[config.mk]
export PLATFORM = asap7
export DESIGN_NAME = mem_port_arbiter
export DESIGN_NICKNAME = d
export VERILOG_FILES = /design/src/rtl/riscv_defines.sv /design/src/rtl/mem_arb_select.sv /design/src/rtl/mem_port_arbiter.sv
export SDC_FILE = /design/constraint.sdc
export NUM_CORES = 1
export LEC_CHECK = 0
export BUFFER_PORTS_ARGS = -buffer_cell BUFx2_ASAP7_75t_R
export CORE_AREA = 1.5 1.5 10.1 10.3
export CORNER = WC
export CTS_CLUSTER_SIZE = 14
export DETAILED_ROUTE_END_ITERATION = 7
export DIE_AREA = 0 0 11.6 11.8
export GPL_TIMING_DRIVEN = 0
export PLACE_DENSITY = 0.82
export RECOVER_POWER = 100
export SETUP_SLACK_MARGIN = 40.0
export SLEW_MARGIN = 20
export SYNTH_ARGS = -nofsm -noshare
export SYNTH_HDL_FRONTEND = slang
export SYNTH_SLANG_ARGS = --single-unit
[constraint.sdc]
# times in ps, capacitances in fF
create_clock -name clk -period 420 [get_ports clk]
set_clock_uncertainty 15 [all_clocks]
set_input_delay 42 -clock clk [delete_from_list [all_inputs] [get_ports clk]]
set_output_delay 42 -clock clk [all_outputs]
set_load 1 [all_outputs]
[src/rtl/riscv_defines.sv]
// -----------------------------------------------------------------------------
// riscv_defines
// Shared types and constants for the memory-port arbiter slice.
//   WORD_WIDTH   : address/data width of the core memory interfaces
//   arb_state_t  : arbiter FSM state encoding
//   arb_owner_t  : which master currently owns the shared memory port
// -----------------------------------------------------------------------------
package riscv_defines;

    localparam int unsigned WORD_WIDTH = 32;

    typedef enum logic [1:0] {
        ARB_IDLE        = 2'd0,
        ARB_WAIT_GNT    = 2'd1,
        ARB_WAIT_RVALID = 2'd2
    } arb_state_t;

    typedef enum logic {
        OWNER_INSTR = 1'b0,
        OWNER_DATA  = 1'b1
    } arb_owner_t;

endpackage

[src/rtl/mem_arb_select.sv]
// -----------------------------------------------------------------------------
// mem_arb_select
// Combinational owner picker for the memory-port arbiter.
// A lone requester always wins. On contention:
//   MEM_ARB_ROUND_ROBIN_EN defined : the master that was not granted last wins
//   MEM_ARB_ROUND_ROBIN_EN undefined (default) : DATA always wins
// Ports:
//   instr_req : fetch request (already qualified by the arbiter enable)
//   data_req  : load/store request (already qualified by the arbiter enable)
//   last_q    : master granted most recently
//   owner     : selected owner (OWNER_INSTR when nobody requests)
// -----------------------------------------------------------------------------
module mem_arb_select
    import riscv_defines::*;
(
    input  logic       instr_req,
    input  logic       data_req,
    input  arb_owner_t last_q,
    output arb_owner_t owner
);

`ifndef MEM_ARB_ROUND_ROBIN_EN
    // Fixed priority does not look at history.
    logic unused_last_s;
    assign unused_last_s = last_q;
`endif

    // Owner selection: single requester wins, contention resolved by build option.
    always_comb begin
        owner = OWNER_INSTR;
        if (instr_req && data_req) begin
`ifdef MEM_ARB_ROUND_ROBIN_EN
            if (last_q == OWNER_INSTR) begin
                owner = OWNER_DATA;
            end else begin
                owner = OWNER_INSTR;
            end
`else
            owner = OWNER_DATA;
`endif
        end else if (data_req) begin
            owner = OWNER_DATA;
        end else begin
            owner = OWNER_INSTR;
        end
    end

endmodule

[src/rtl/mem_port_arbiter.sv]
// -----------------------------------------------------------------------------
// mem_port_arbiter
// Lets the fetch unit (instr_*) and the load/store path (data_*) share one
// memory port (mem_*) with the req/gnt/rvalid protocol on all sides. At most
// one transaction is outstanding. Contention policy is selected by the macro
// MEM_ARB_ROUND_ROBIN_EN (defined: round-robin, undefined: data first).
// Ports:
//   clk, rst_n                    : clock, asynchronous active-low reset
//   instr_req_i/addr_i            : fetch request, held until instr_gnt_o
//   instr_gnt_o/rvalid_o/rdata_o  : fetch grant and response
//   data_req_i/addr_i/we_i/be_i/wdata_i : load/store request
//   data_gnt_o/rvalid_o/rdata_o   : load/store grant and response
//   mem_req_o/addr_o/we_o/be_o/wdata_o  : shared-port request
//   mem_gnt_i/rvalid_i/rdata_i    : shared-port response
// Grants and rvalids are combinational from mem_gnt_i/mem_rvalid_i;
// mem_req_o never depends on mem_gnt_i or mem_rvalid_i.
// -----------------------------------------------------------------------------
module mem_port_arbiter #(
    parameter int unsigned WORD_WIDTH = riscv_defines::WORD_WIDTH
) (
    input  logic                  clk,
    input  logic                  rst_n,

    input  logic                  instr_req_i,
    input  logic [WORD_WIDTH-1:0] instr_addr_i,
    output logic                  instr_gnt_o,
    output logic                  instr_rvalid_o,
    output logic [WORD_WIDTH-1:0] instr_rdata_o,

    input  logic                  data_req_i,
    input  logic [WORD_WIDTH-1:0] data_addr_i,
    input  logic                  data_we_i,
    input  logic [3:0]            data_be_i,
    input  logic [WORD_WIDTH-1:0] data_wdata_i,
    output logic                  data_gnt_o,
    output logic                  data_rvalid_o,
    output logic [WORD_WIDTH-1:0] data_rdata_o,

    output logic                  mem_req_o,
    output logic [WORD_WIDTH-1:0] mem_addr_o,
    output logic                  mem_we_o,
    output logic [3:0]            mem_be_o,
    output logic [WORD_WIDTH-1:0] mem_wdata_o,
    input  logic                  mem_gnt_i,
    input  logic                  mem_rvalid_i,
    input  logic [WORD_WIDTH-1:0] mem_rdata_i
);

    import riscv_defines::*;

    arb_state_t state_q;
    arb_state_t state_d;
    arb_owner_t owner_q;
    arb_owner_t last_q;
    logic       arb_en_q;

    logic       instr_req_s;
    logic       data_req_s;
    arb_owner_t sel_owner_s;
    arb_owner_t cur_owner_s;
    logic       mem_req_s;
    logic       grant_s;
    logic       resp_s;

    // Requests are invisible until the first clock after reset release.
    assign instr_req_s = instr_req_i & arb_en_q;
    assign data_req_s  = data_req_i  & arb_en_q;

    mem_arb_select u_select (
        .instr_req (instr_req_s),
        .data_req  (data_req_s),
        .last_q    (last_q),
        .owner     (sel_owner_s)
    );

    // Port request and current owner: free choice in IDLE, locked afterwards.
    always_comb begin
        mem_req_s   = 1'b0;
        cur_owner_s = owner_q;
        case (state_q)
            ARB_IDLE: begin
                mem_req_s   = instr_req_s | data_req_s;
                cur_owner_s = sel_owner_s;
            end
            ARB_WAIT_GNT: begin
                mem_req_s   = 1'b1;
                cur_owner_s = owner_q;
            end
            ARB_WAIT_RVALID: begin
                mem_req_s   = 1'b0;
                cur_owner_s = owner_q;
            end
            default: begin
                mem_req_s   = 1'b0;
                cur_owner_s = owner_q;
            end
        endcase
    end

    // A grant only counts while we request; rvalid only while one is outstanding.
    assign grant_s = mem_req_s & mem_gnt_i;
    assign resp_s  = (state_q == ARB_WAIT_RVALID) & mem_rvalid_i;

    // FSM state register.
    always_ff @(posedge clk or negedge rst_n) begin
        if (!rst_n) begin
            state_q <= ARB_IDLE;
        end else begin
            state_q <= state_d;
        end
    end

    // FSM next-state logic.
    always_comb begin
        state_d = state_q;
        case (state_q)
            ARB_IDLE: begin
                if (mem_req_s) begin
                    if (mem_gnt_i) begin
                        state_d = ARB_WAIT_RVALID;
                    end else begin
                        state_d = ARB_WAIT_GNT;
                    end
                end else begin
                    state_d = ARB_IDLE;
                end
            end
            ARB_WAIT_GNT: begin
                if (mem_gnt_i) begin
                    state_d = ARB_WAIT_RVALID;
                end else begin
                    state_d = ARB_WAIT_GNT;
                end
            end
            ARB_WAIT_RVALID: begin
                if (mem_rvalid_i) begin
                    state_d = ARB_IDLE;
                end else begin
                    state_d = ARB_WAIT_RVALID;
                end
            end
            default: begin
                state_d = ARB_IDLE;
            end
        endcase
    end

    // FSM outputs: owner's fields onto the port, grant/response routed to owner.
    always_comb begin
        mem_req_o      = mem_req_s;
        mem_addr_o     = {WORD_WIDTH{1'b0}};
        mem_we_o       = 1'b0;
        mem_be_o       = 4'h0;
        mem_wdata_o    = {WORD_WIDTH{1'b0}};
        instr_gnt_o    = 1'b0;
        data_gnt_o     = 1'b0;
        instr_rvalid_o = 1'b0;
        data_rvalid_o  = 1'b0;
        if (mem_req_s) begin
            if (cur_owner_s == OWNER_DATA) begin
                mem_addr_o  = data_addr_i;
                mem_we_o    = data_we_i;
                mem_be_o    = data_be_i;
                mem_wdata_o = data_wdata_i;
                data_gnt_o  = grant_s;
            end else begin
                mem_addr_o  = instr_addr_i;
                mem_we_o    = 1'b0;
                mem_be_o    = 4'hF;
                mem_wdata_o = {WORD_WIDTH{1'b0}};
                instr_gnt_o = grant_s;
            end
        end else begin
            mem_addr_o  = {WORD_WIDTH{1'b0}};
        end
        if (resp_s) begin
            if (owner_q == OWNER_DATA) begin
                data_rvalid_o = 1'b1;
            end else begin
                instr_rvalid_o = 1'b1;
            end
        end else begin
            data_rvalid_o  = 1'b0;
        end
    end

    // Read data goes to both masters; quiet while the arbiter is disabled.
    assign instr_rdata_o = arb_en_q ? mem_rdata_i : {WORD_WIDTH{1'b0}};
    assign data_rdata_o  = arb_en_q ? mem_rdata_i : {WORD_WIDTH{1'b0}};

    // Enable: rises on the first clock after reset release, then stays set.
    always_ff @(posedge clk or negedge rst_n) begin
        if (!rst_n) begin
            arb_en_q <= 1'b0;
        end else begin
            arb_en_q <= 1'b1;
        end
    end

    // Owner is captured when a request leaves IDLE, granted or not.
    always_ff @(posedge clk or negedge rst_n) begin
        if (!rst_n) begin
            owner_q <= OWNER_INSTR;
        end else if ((state_q == ARB_IDLE) && mem_req_s) begin
            owner_q <= sel_owner_s;
        end else begin
            owner_q <= owner_q;
        end
    end

    // History for round-robin: remembers the master of every accepted grant.
    always_ff @(posedge clk or negedge rst_n) begin
        if (!rst_n) begin
            last_q <= OWNER_INSTR;
        end else if (grant_s) begin
            last_q <= cur_owner_s;
        end else begin
            last_q <= last_q;
        end
    end

endmodule
Yosys cells after proc, flatten, opt, wreduce, memory -nomap -nowiden. Index checks and enable logic that the tools add are counted.

Output and inout port bits: 138. Memories: 0. Latch bits: 0. Register bits: 4. Memory bits (read-only): 0. Input port bits: 139. Bits in writable memories: 0. Logic and storage cells: 38.

Bitwise logic cells: 5. Div/mod/pow operators: 0. Mux-type cells: 25. $add $sub $neg: 0. $mul: 0. Order comparisons: 0. Equal/unequal tests: 2. Shifts and indexed selects: 0. Reductions and logical operators: 3.

Operators by type and width (count): 32-bit two-way mux (5); 1-bit two-way mux (13); 4-bit two-way mux (2); 2-bit two-way mux (3); 2-bit one-hot mux with 3 select lines (1); 1-bit bitwise AND (4); 2-bit by 1-bit == test with 1-bit output (second input constant) (1); 2-bit == test (second input constant) (1); 1-bit logical AND (2); 2-bit logical NOT (1); 1-bit one-hot mux with 2 select lines (1); 1-bit OR (1).

Logic depth before layout (Yosys ltp). Gate-level depths: netlist of the first run.

Depth after elaboration: 6. Depth in mapped cells: 6. Mapped depth without buffers: 4.

By module. From an unflattened synthesis of the first run, not the netlist that was laid out.

Cells, all modules: 251. Area, all modules: 25.807 µm².

By module, submodules not included: mem_port_arbiter (instances 1, area each 25.734 µm², cells an instance 250, sequential area each 1.895 µm²); mem_arb_select (instances 1, area each 0.073 µm², cells an instance 1, sequential area each 0.000 µm²).

Least setup slack after synthesis of the first run. Ideal clock, no wire load.

Kind: flip-flop to output port. From: register state_q[1]. To: output mem_addr_o[26]. Arrival time: 323.6 ps. Stages on the path, launching flop included: 6. Path buffers: 1. Required time: 363.0 ps. Path slack: 39.4 ps. Path through: DFFASRHQNx1 AO21x1 OA31x2 BUFx6f AND2x2 OA21x2.

Longest elaborated chain between the ends: 4. Elaborated cells between the ends (all ways): 6. Classes of those cells: eq/ne (1); mux (4); reduce/logical (1).

RTL lines: start: declaration (RTL line mem_port_arbiter.sv:51) `arb_state_t state_q;`; start signal: assignment (RTL line mem_port_arbiter.sv:109) `state_q <= state_d;`; 2-bit logical NOT (RTL line mem_port_arbiter.sv:80) `case (state_q)`; 1-bit two-way mux (RTL line mem_port_arbiter.sv:80); 32-bit two-way mux (RTL line mem_port_arbiter.sv:160) `if (cur_owner_s == OWNER_DATA) begin`; 32-bit two-way mux (*) (RTL line mem_port_arbiter.sv:159) `if (mem_req_s) begin`; end: declaration (RTL line mem_port_arbiter.sv:40) `output logic [WORD_WIDTH-1:0] mem_addr_o,`.

Every way passes the cells marked *; elsewhere a longest branch is shown, timed or not.

Worst setup path after layout of the first run.
From: register state_q[0]. To: output mem_addr_o[9].

Same word-level chain as after synthesis.

==> parameters.txt, run 1 <==
Parameter                              Value

Final layout
  Layout cell share with drive strength beyond 1    95.7%
  Area added between synthesis and finish    153%
  Number of antenna repair diodes    0
  Total number of nets in the final design    698
  Most common cell after layout, fill and taps aside    BUFx2
  Filler Cell Count    328
  Most frequent cells in the layout    BUFx2, AND2x2, BUFx6f

Worst setup path
  Reg2reg end    state_q[0]
  Arrival time worst endpoint    419 ps
  Setup crit start    state_q[0]
  Class of the most critical setup path    reg2out
  Type of origin of the critical path    register
  End of the critical path    mem_addr_o[9]
  Required time of the worst setup path    363 ps
  Depth of the worst register-to-register path    6
  Launching point of the worst reg2reg path    state_q[1]
  Critical path endpoint category    output port
  Internal reg-to-reg setup slack    67 ps
  Highest fanout seen on the critical path    7

Global routing
  Total track usage    11.9%
  Wire length of the first global-routing pass    2.02 mm
  Pin count of the biggest net entering global routing    11
  Number of global-route vias before repair    3508
  Final global-route overflow total    0

Power and ir drop
  Leakage    1090 nW
  Part of the total power dissipated in the clock network    4.1%
  Switching power share of the total    33.9%
  Switching power    0.0000754 W
  Combinational share of power    91.2%
  Internal power contribution    0.000146 W
  Peak VDD IR    1190 uV
  Seq pwr share    4.7%
  Total power per unit cell area    3820 nW/um^2
  Final Total Pwr    0.000222 W

Floorplanning
  Die Wd    11.6 um
  Core footprint    74.2 sq um
  Die Ht    11.8 um
  Boundary Pins    277
  Starting density of the core    31.1%
  Floorplan row count    32
  Overall die area    137 sq um

CTS
  Number of clock sinks seen by CTS    4
  Number of buffers inserted during clock tree synthesis    3
  Clock Tree Root    BUFx2
  Clk buf depth    2
  H-Tree Level Count    1
  CTS tree    done
  Clk Latency, worst-skew pair    51 ps
  Clock slew at the register clock pins of the worst setup and hold paths    15 ps

Flow run
  Max-cap violation count    0

Placed design
  Half-perimeter wire length after detailed placement    1.06 mm
  Last weighted congestion value of the routability-driven placer    0.615
  Number of buffer cells added on primary ports    276
  Setup WS pre-CTS    -8.23 ps

Timing
  Number of failing setup endpoints in the final timing report    133
  Setup repair after global routing missed its margin    true
  Tightest slew margin relative to the limit    61.8%
  Fin. max-slew vios    0
  Share of the clock period used by the worst path after layout    113%
  Crit path time final    476 ps
  Summed negative setup slack over all endpoints    -4517 ps
  Slew at the pin with the worst max-slew slack    122 ps
  Setup slack after layout    -55.5 ps
  Max Clock Freq    2.10 GHz
  Final hold violation count    0

Detailed routing
  Total M3 wirelength after detailed routing    604 um
  Count of antenna-violating nets left after detailed routing    0
  Detailed-routed wire length on M4    287 um
  Routed length on M2    429 um
  Via total after detailed routing    3533
  Residual DRC    0
  Total detailed-routing wirelength    1.48 mm
  Number of optimization iterations in the first detailed-route pass    4
  Number of vias per cell    5.69
  Wirelength per Cell    2.39 um
  Starting DRT DRC Count    19

Status
  Failing checks    setup timing
  Status    finished, violations left

Logic synthesis
  Number of distinct library cells after synthesis    19
  Sequential fraction of the synthesis area    6.58%
  Avg Synthesized Cell Area    0.0933 sq um
  Post-Synthesis Cells    247
  Async set or reset register ratio after synthesis    100%
  Combined area of all synthesized cells    23.0 sq um
  Number of synthesized register bits    4
  Yosys warning count    1
  Most used DFF post-synth    DFFASRHQNx1

Hold path
  Kind of path behind the tightest hold check    in2async
-- through the flow --
| step | cells | util, % | area (sq um) | hold slack [ps] |
|---|---|---|---|---|
| 2_1_floorplan | 251 | - | 23.2 | -1.25 |
| 4_1_cts | 617 | 74.1 | 54.9 | 15.4 |
| 3_3_place_gp | 591 | 61.0 | 45.2 | 22.8 |
| 3_5_place_dp | 591 | 61.0 | 45.2 | 23.0 |
| 6_report | 621 | 78.5 | 58.2 | 15.2 |
| 5_1_grt | 621 | 78.5 | 58.2 | 14.8 |
-- cells in the mapped netlist, types with 2 or more instances --
master	number	area share [%]
BUFx6f	4	2.5
AO32x1	2	1.0
AND2x2	132	50
INVx1	7	1.3
OA21x2	38	17
AND4x2	2	1.0
BUFx2	42	13
DFFASRHQNx1	4	6.6
AO21x1	2	0.76
BUFx3	5	1.9
-- registers in the layout (all words and copies together) (netlist names) --
| signal | flops |
|---|---|
| state_q | 2 |
| arb_en_q | 1 |
| owner_q | 1 |
-- worst max-delay path: stages (launching register included) --
cell	delay [ps]
DFFASRHQNx1	90
BUFx6f	38
AO21x1	39
OA31x2	66
BUFx6f	39
AND2x2	29
OA21x2	36
BUFx3	28
-- area by class of cell --
| type | instances | area, sq um | area share (%) |
|---|---|---|---|
| Buffer | 51 | 7.38 | 12.7 |
| Inverter | 8 | 0.379 | 0.651 |
| Clock buffer | 3 | 0.219 | 0.376 |
| Multi-Input combinational cell | 184 | 19.9 | 34.2 |
| Sequential cell | 4 | 1.52 | 2.61 |
| Tie cell | 5 | 0.219 | 0.376 |
| Timing Repair Buffer | 302 | 26.7 | 45.9 |
| Tap cell | 64 | 1.87 | 3.21 |
-- worst min path at each step --
| stage | startpoint | endpoint | slack (ps) | cells past startpoint |
|---|---|---|---|---|
| after detailed placement | rst_n | state_q[0] | 23 | 1 |
| after CTS | rst_n | arb_en_q | 15 | 3 |
| after global routing | rst_n | arb_en_q | 15 | 3 |
| after floorplan | rst_n | arb_en_q | -1 | 0 |
| after global placement | rst_n | state_q[0] | 23 | 1 |
| final | rst_n | owner_q | 15 | 3 |
-- timing repair --
| action | CTS | global route |
|---|---|---|
| gates resized for setup | 225 | 59 |
| hold endpoints to repair | 4 | 0 |
| setup buffers | 13 | 3 |
| hold buffers | 2 | 0 |
| endpoints found under the setup margin | 102 | 107 |
| pin swaps | 12 | 1 |
| cloned | 8 | 1 |
-- metal layers --
layer | vias up | global-route usage [%] | share of wire, %
M1 | 1358 | - | -
M5 | 0 | 6.70 | 11
M2 | 1674 | 19.4 | 29
M7 | - | 0 | 0
M6 | 0 | 0 | 0
M4 | 135 | 10.8 | 19
M3 | 366 | 22.2 | 41
-- power by group through the flow --
stage               Combinational [W]   Clock [W]  Sequential (W)
floorplan                   0.0000921           0       0.0000106
global placement             0.000147           0       0.0000108
detailed placement           0.000149           0       0.0000109
CTS                          0.000188  0.00000895       0.0000105
global route                 0.000210  0.00000993       0.0000107
finish                       0.000203  0.00000915       0.0000105
-- cells by family after synthesis --
| family | after synthesis | share of synthesized area, % |
|---|---|---|
| AO/OA/AOI/OAI | 46 | 21.6 |
| buffers and inverters | 59 | 19.4 |
| AND/OR/NAND/NOR | 137 | 52.3 |
| flip-flops | 4 | 6.58 |
| other | 1 | 0.190 |
Note: power is estimated with default switching activity, not from simulation.
==> run 2, diff against run 1 <==
ABC_AREA = 1   (was default)
CORE_AREA = 1.5 1.5 10.7 10.9   (was 1.5 1.5 10.1 10.3)
DIE_AREA = 0 0 12.2 12.4   (was 0 0 11.6 11.8)
PLACE_DENSITY = 0.81   (was 0.82)
==> parameters.txt, run 2 <==
Parameter                              Value

Status
  Status    finished, violations left
  Failing checks    setup timing

Detailed routing
  Total detailed-routing wirelength    1.75 mm
  Count of antenna-violating nets left after detailed routing    0
  Wirelength per Cell    2.63 um
  Via total after detailed routing    4054
  Detailed-routed wire length on M4    298 um
  Number of optimization iterations in the first detailed-route pass    2
  Residual DRC    0
  Number of vias per cell    6.07
  Starting DRT DRC Count    58
  Routed length on M2    486 um
  Total M3 wirelength after detailed routing    787 um

CTS
  Number of buffers inserted during clock tree synthesis    3
  Clock slew at the register clock pins of the worst setup and hold paths    15 ps
  CTS tree    done
  H-Tree Level Count    1
  Clock Tree Root    BUFx2
  Clk buf depth    2
  Clk Latency, worst-skew pair    51 ps
  Number of clock sinks seen by CTS    4

Final layout
  Layout cell share with drive strength beyond 1    70.5%
  Area added between synthesis and finish    129%
  Final design area excluding fillers    67.1 sq um
  Registers with the most flip-flops    state_q x2, arb_en_q x1, owner_q x1
  Most common cell after layout, fill and taps aside    BUFx2
  Total number of nets in the final design    741
  Filler Cell Count    371
  Largest reg by FF count    state_q
  Most frequent cells in the layout    BUFx2, BUFx6f, BUFx3, INVx1, AOI21x1
  Multi-input gate area    23.2 sq um
  Number of flip-flops in the largest register    2
  Number of antenna repair diodes    0
  Area taken by flip-flops and latches    1.52 sq um

Worst setup path
  Required time of the worst setup path    363 ps
  Setup crit start    state_q[1]
  Arrival time worst endpoint    401 ps
  CP max stage cell    DFFASRHQNx1
  Critical path endpoint category    output port
  Class of the most critical setup path    reg2out
  Max incr delay on CP    106 ps
  Highest fanout seen on the critical path    10
  Type of origin of the critical path    register
  Ordered cell list for the critical path    BUFx3 > INVx2 > AOI21x1 > INVx2 > BUFx12f > BUFx12f > AOI21x1 > BUFx3
  Launching point of the worst reg2reg path    state_q[1]

Logic synthesis
  Avg Synthesized Cell Area    0.102 sq um
  Yosys warning count    1
  Number of synthesized register bits    4
  Ranking of synthesized cells by instance count    BUFx2, INVx1, NAND2x1
  Synth area leader    NOR3x1
  Area share of the largest cell type after synthesis    17.6%
  Cell types with the largest area share after synthesis    NOR3x1, AOI21x1, OAI21x1
  Combined area of all synthesized cells    29.2 sq um
  Async set or reset register ratio after synthesis    100%
  Number of distinct library cells after synthesis    21
  Post-Synthesis Cells    286
  Library cell with the highest instance count after synthesis    BUFx2
  Most used DFF post-synth    DFFASRHQNx1
  Sequential fraction of the synthesis area    5.19%

Timing
  Tightest slew margin relative to the limit    76.9%
  Final hold violation count    0
  Fin. max-slew vios    0
  Crit path time final    458 ps
  Share of the clock period used by the worst path after layout    109%
  Setup slack after layout    -37.9 ps
  Number of failing setup endpoints in the final timing report    105
  Slew at the pin with the worst max-slew slack    74.0 ps
  Setup repair after global routing missed its margin    true
  Max Clock Freq    2.18 GHz
  Min Hold Slack    16.6 ps

Placed design
  Number of buffer cells added on primary ports    276
  Half-perimeter wire length after detailed placement    1.19 mm
  Last weighted congestion value of the routability-driven placer    0.595
  Setup WS pre-CTS    -36.0 ps
  Placed standard-cell area    51.6 sq um

Floorplanning
  Boundary Pins    277
  Die Ht    12.4 um
  Floorplan row count    34
  Starting density of the core    34.7%
  Core footprint    84.3 sq um
  Overall die area    151 sq um
  Die Wd    12.2 um

Global routing
  Wire length of the first global-routing pass    2.41 mm
  Number of global-route vias before repair    4093
  Pin count of the biggest net entering global routing    11
  Final global-route overflow total    0
  Total track usage    12.9%

Power and ir drop
  Peak VDD IR    1340 uV
  Leakage    1120 nW
  Total power per unit cell area    3770 nW/um^2

Flow run
  Max-cap violation count    0

Hold path
  Kind of path behind the tightest hold check    in2async
[run 2: routing by layer]
| layer | share of wire [%] | track usage, % | vias up |
|---|---|---|---|
| M7 | 0 | 0 | - |
| M6 | 0 | 0 | 0 |
| M5 | 10 | 6.66 | 0 |
| M4 | 17 | 9.06 | 138 |
| M3 | 45 | 26.1 | 440 |
| M2 | 28 | 21.6 | 1987 |
| M1 | - | - | 1489 |
[run 2: layout make-up]
type | instances | area share (%)
Clock buffer | 3 | 0.326
Buffer | 58 | 13.1
Multi-Input combinational cell | 183 | 34.6
Sequential cell | 4 | 2.26
Tap cell | 68 | 2.96
Tie cell | 5 | 0.326
Inverter | 40 | 2.72
Timing Repair Buffer | 307 | 43.7
[run 2: kinds of logic after synthesis]
logic type	share of synthesized area, %
AND/OR/NAND/NOR	41.6
buffers and inverters	23.8
AO/OA/AOI/OAI	29.2
flip-flops	5.19
other	0.150
[run 2: worst paths after layout]
path | to | slack [ps] | depth (start not counted)
setup / recovery | mem_addr_o[2] | -38 | 8
hold / removal | state_q[1] | 17 | 3
setup reg to reg | state_q[0] | 42 | 8
hold reg to reg | owner_q | 109 | 2
max in group asynchronous | arb_en_q | 356 | 3
min in group clk | state_q[1] | 18 | 3
[run 2: worst max-delay path: cells and delay by family, from the launching register on]
kind                   cells  cell delay (ps)
buffers and inverters      6              184
DFF                        1              106
AOI/OAI and AO/OA          2               55
[run 2: per-stage QoR]
step | total power (W) | instances | utilization (%) | setup TNS [ps]
5_1_grt | 0.000263 | 668 | 79.6 | -4073
6_report | 0.000253 | 668 | 79.6 | -2431
3_3_place_gp | 0.000175 | 634 | 61.3 | -1337
2_1_floorplan | 0.000118 | 290 | - | 0
3_5_place_dp | 0.000177 | 634 | 61.3 | -1652
4_1_cts | 0.000242 | 666 | 78.1 | -1811
[run 2: timing repair]
action | 4_1_cts | 5_1_grt
pin swaps | 17 | 2
gates resized for setup | 294 | 61
hold buffers | 4 | 0
setup buffers | 19 | 1
endpoints found under the hold margin | 6 | 0
setup endpoints to repair | 103 | 139
cloned | 6 | 1
[run 2: report_power, final]
part	total [W]	internal (W)	switching (W)	leakage, nW
Clock	0.00000904	0.00000558	0.00000345	2.83
Combinational	0.000234	0.000124	0.000109	1110
Sequential	0.0000101	0.00000875	0.00000137	9.16
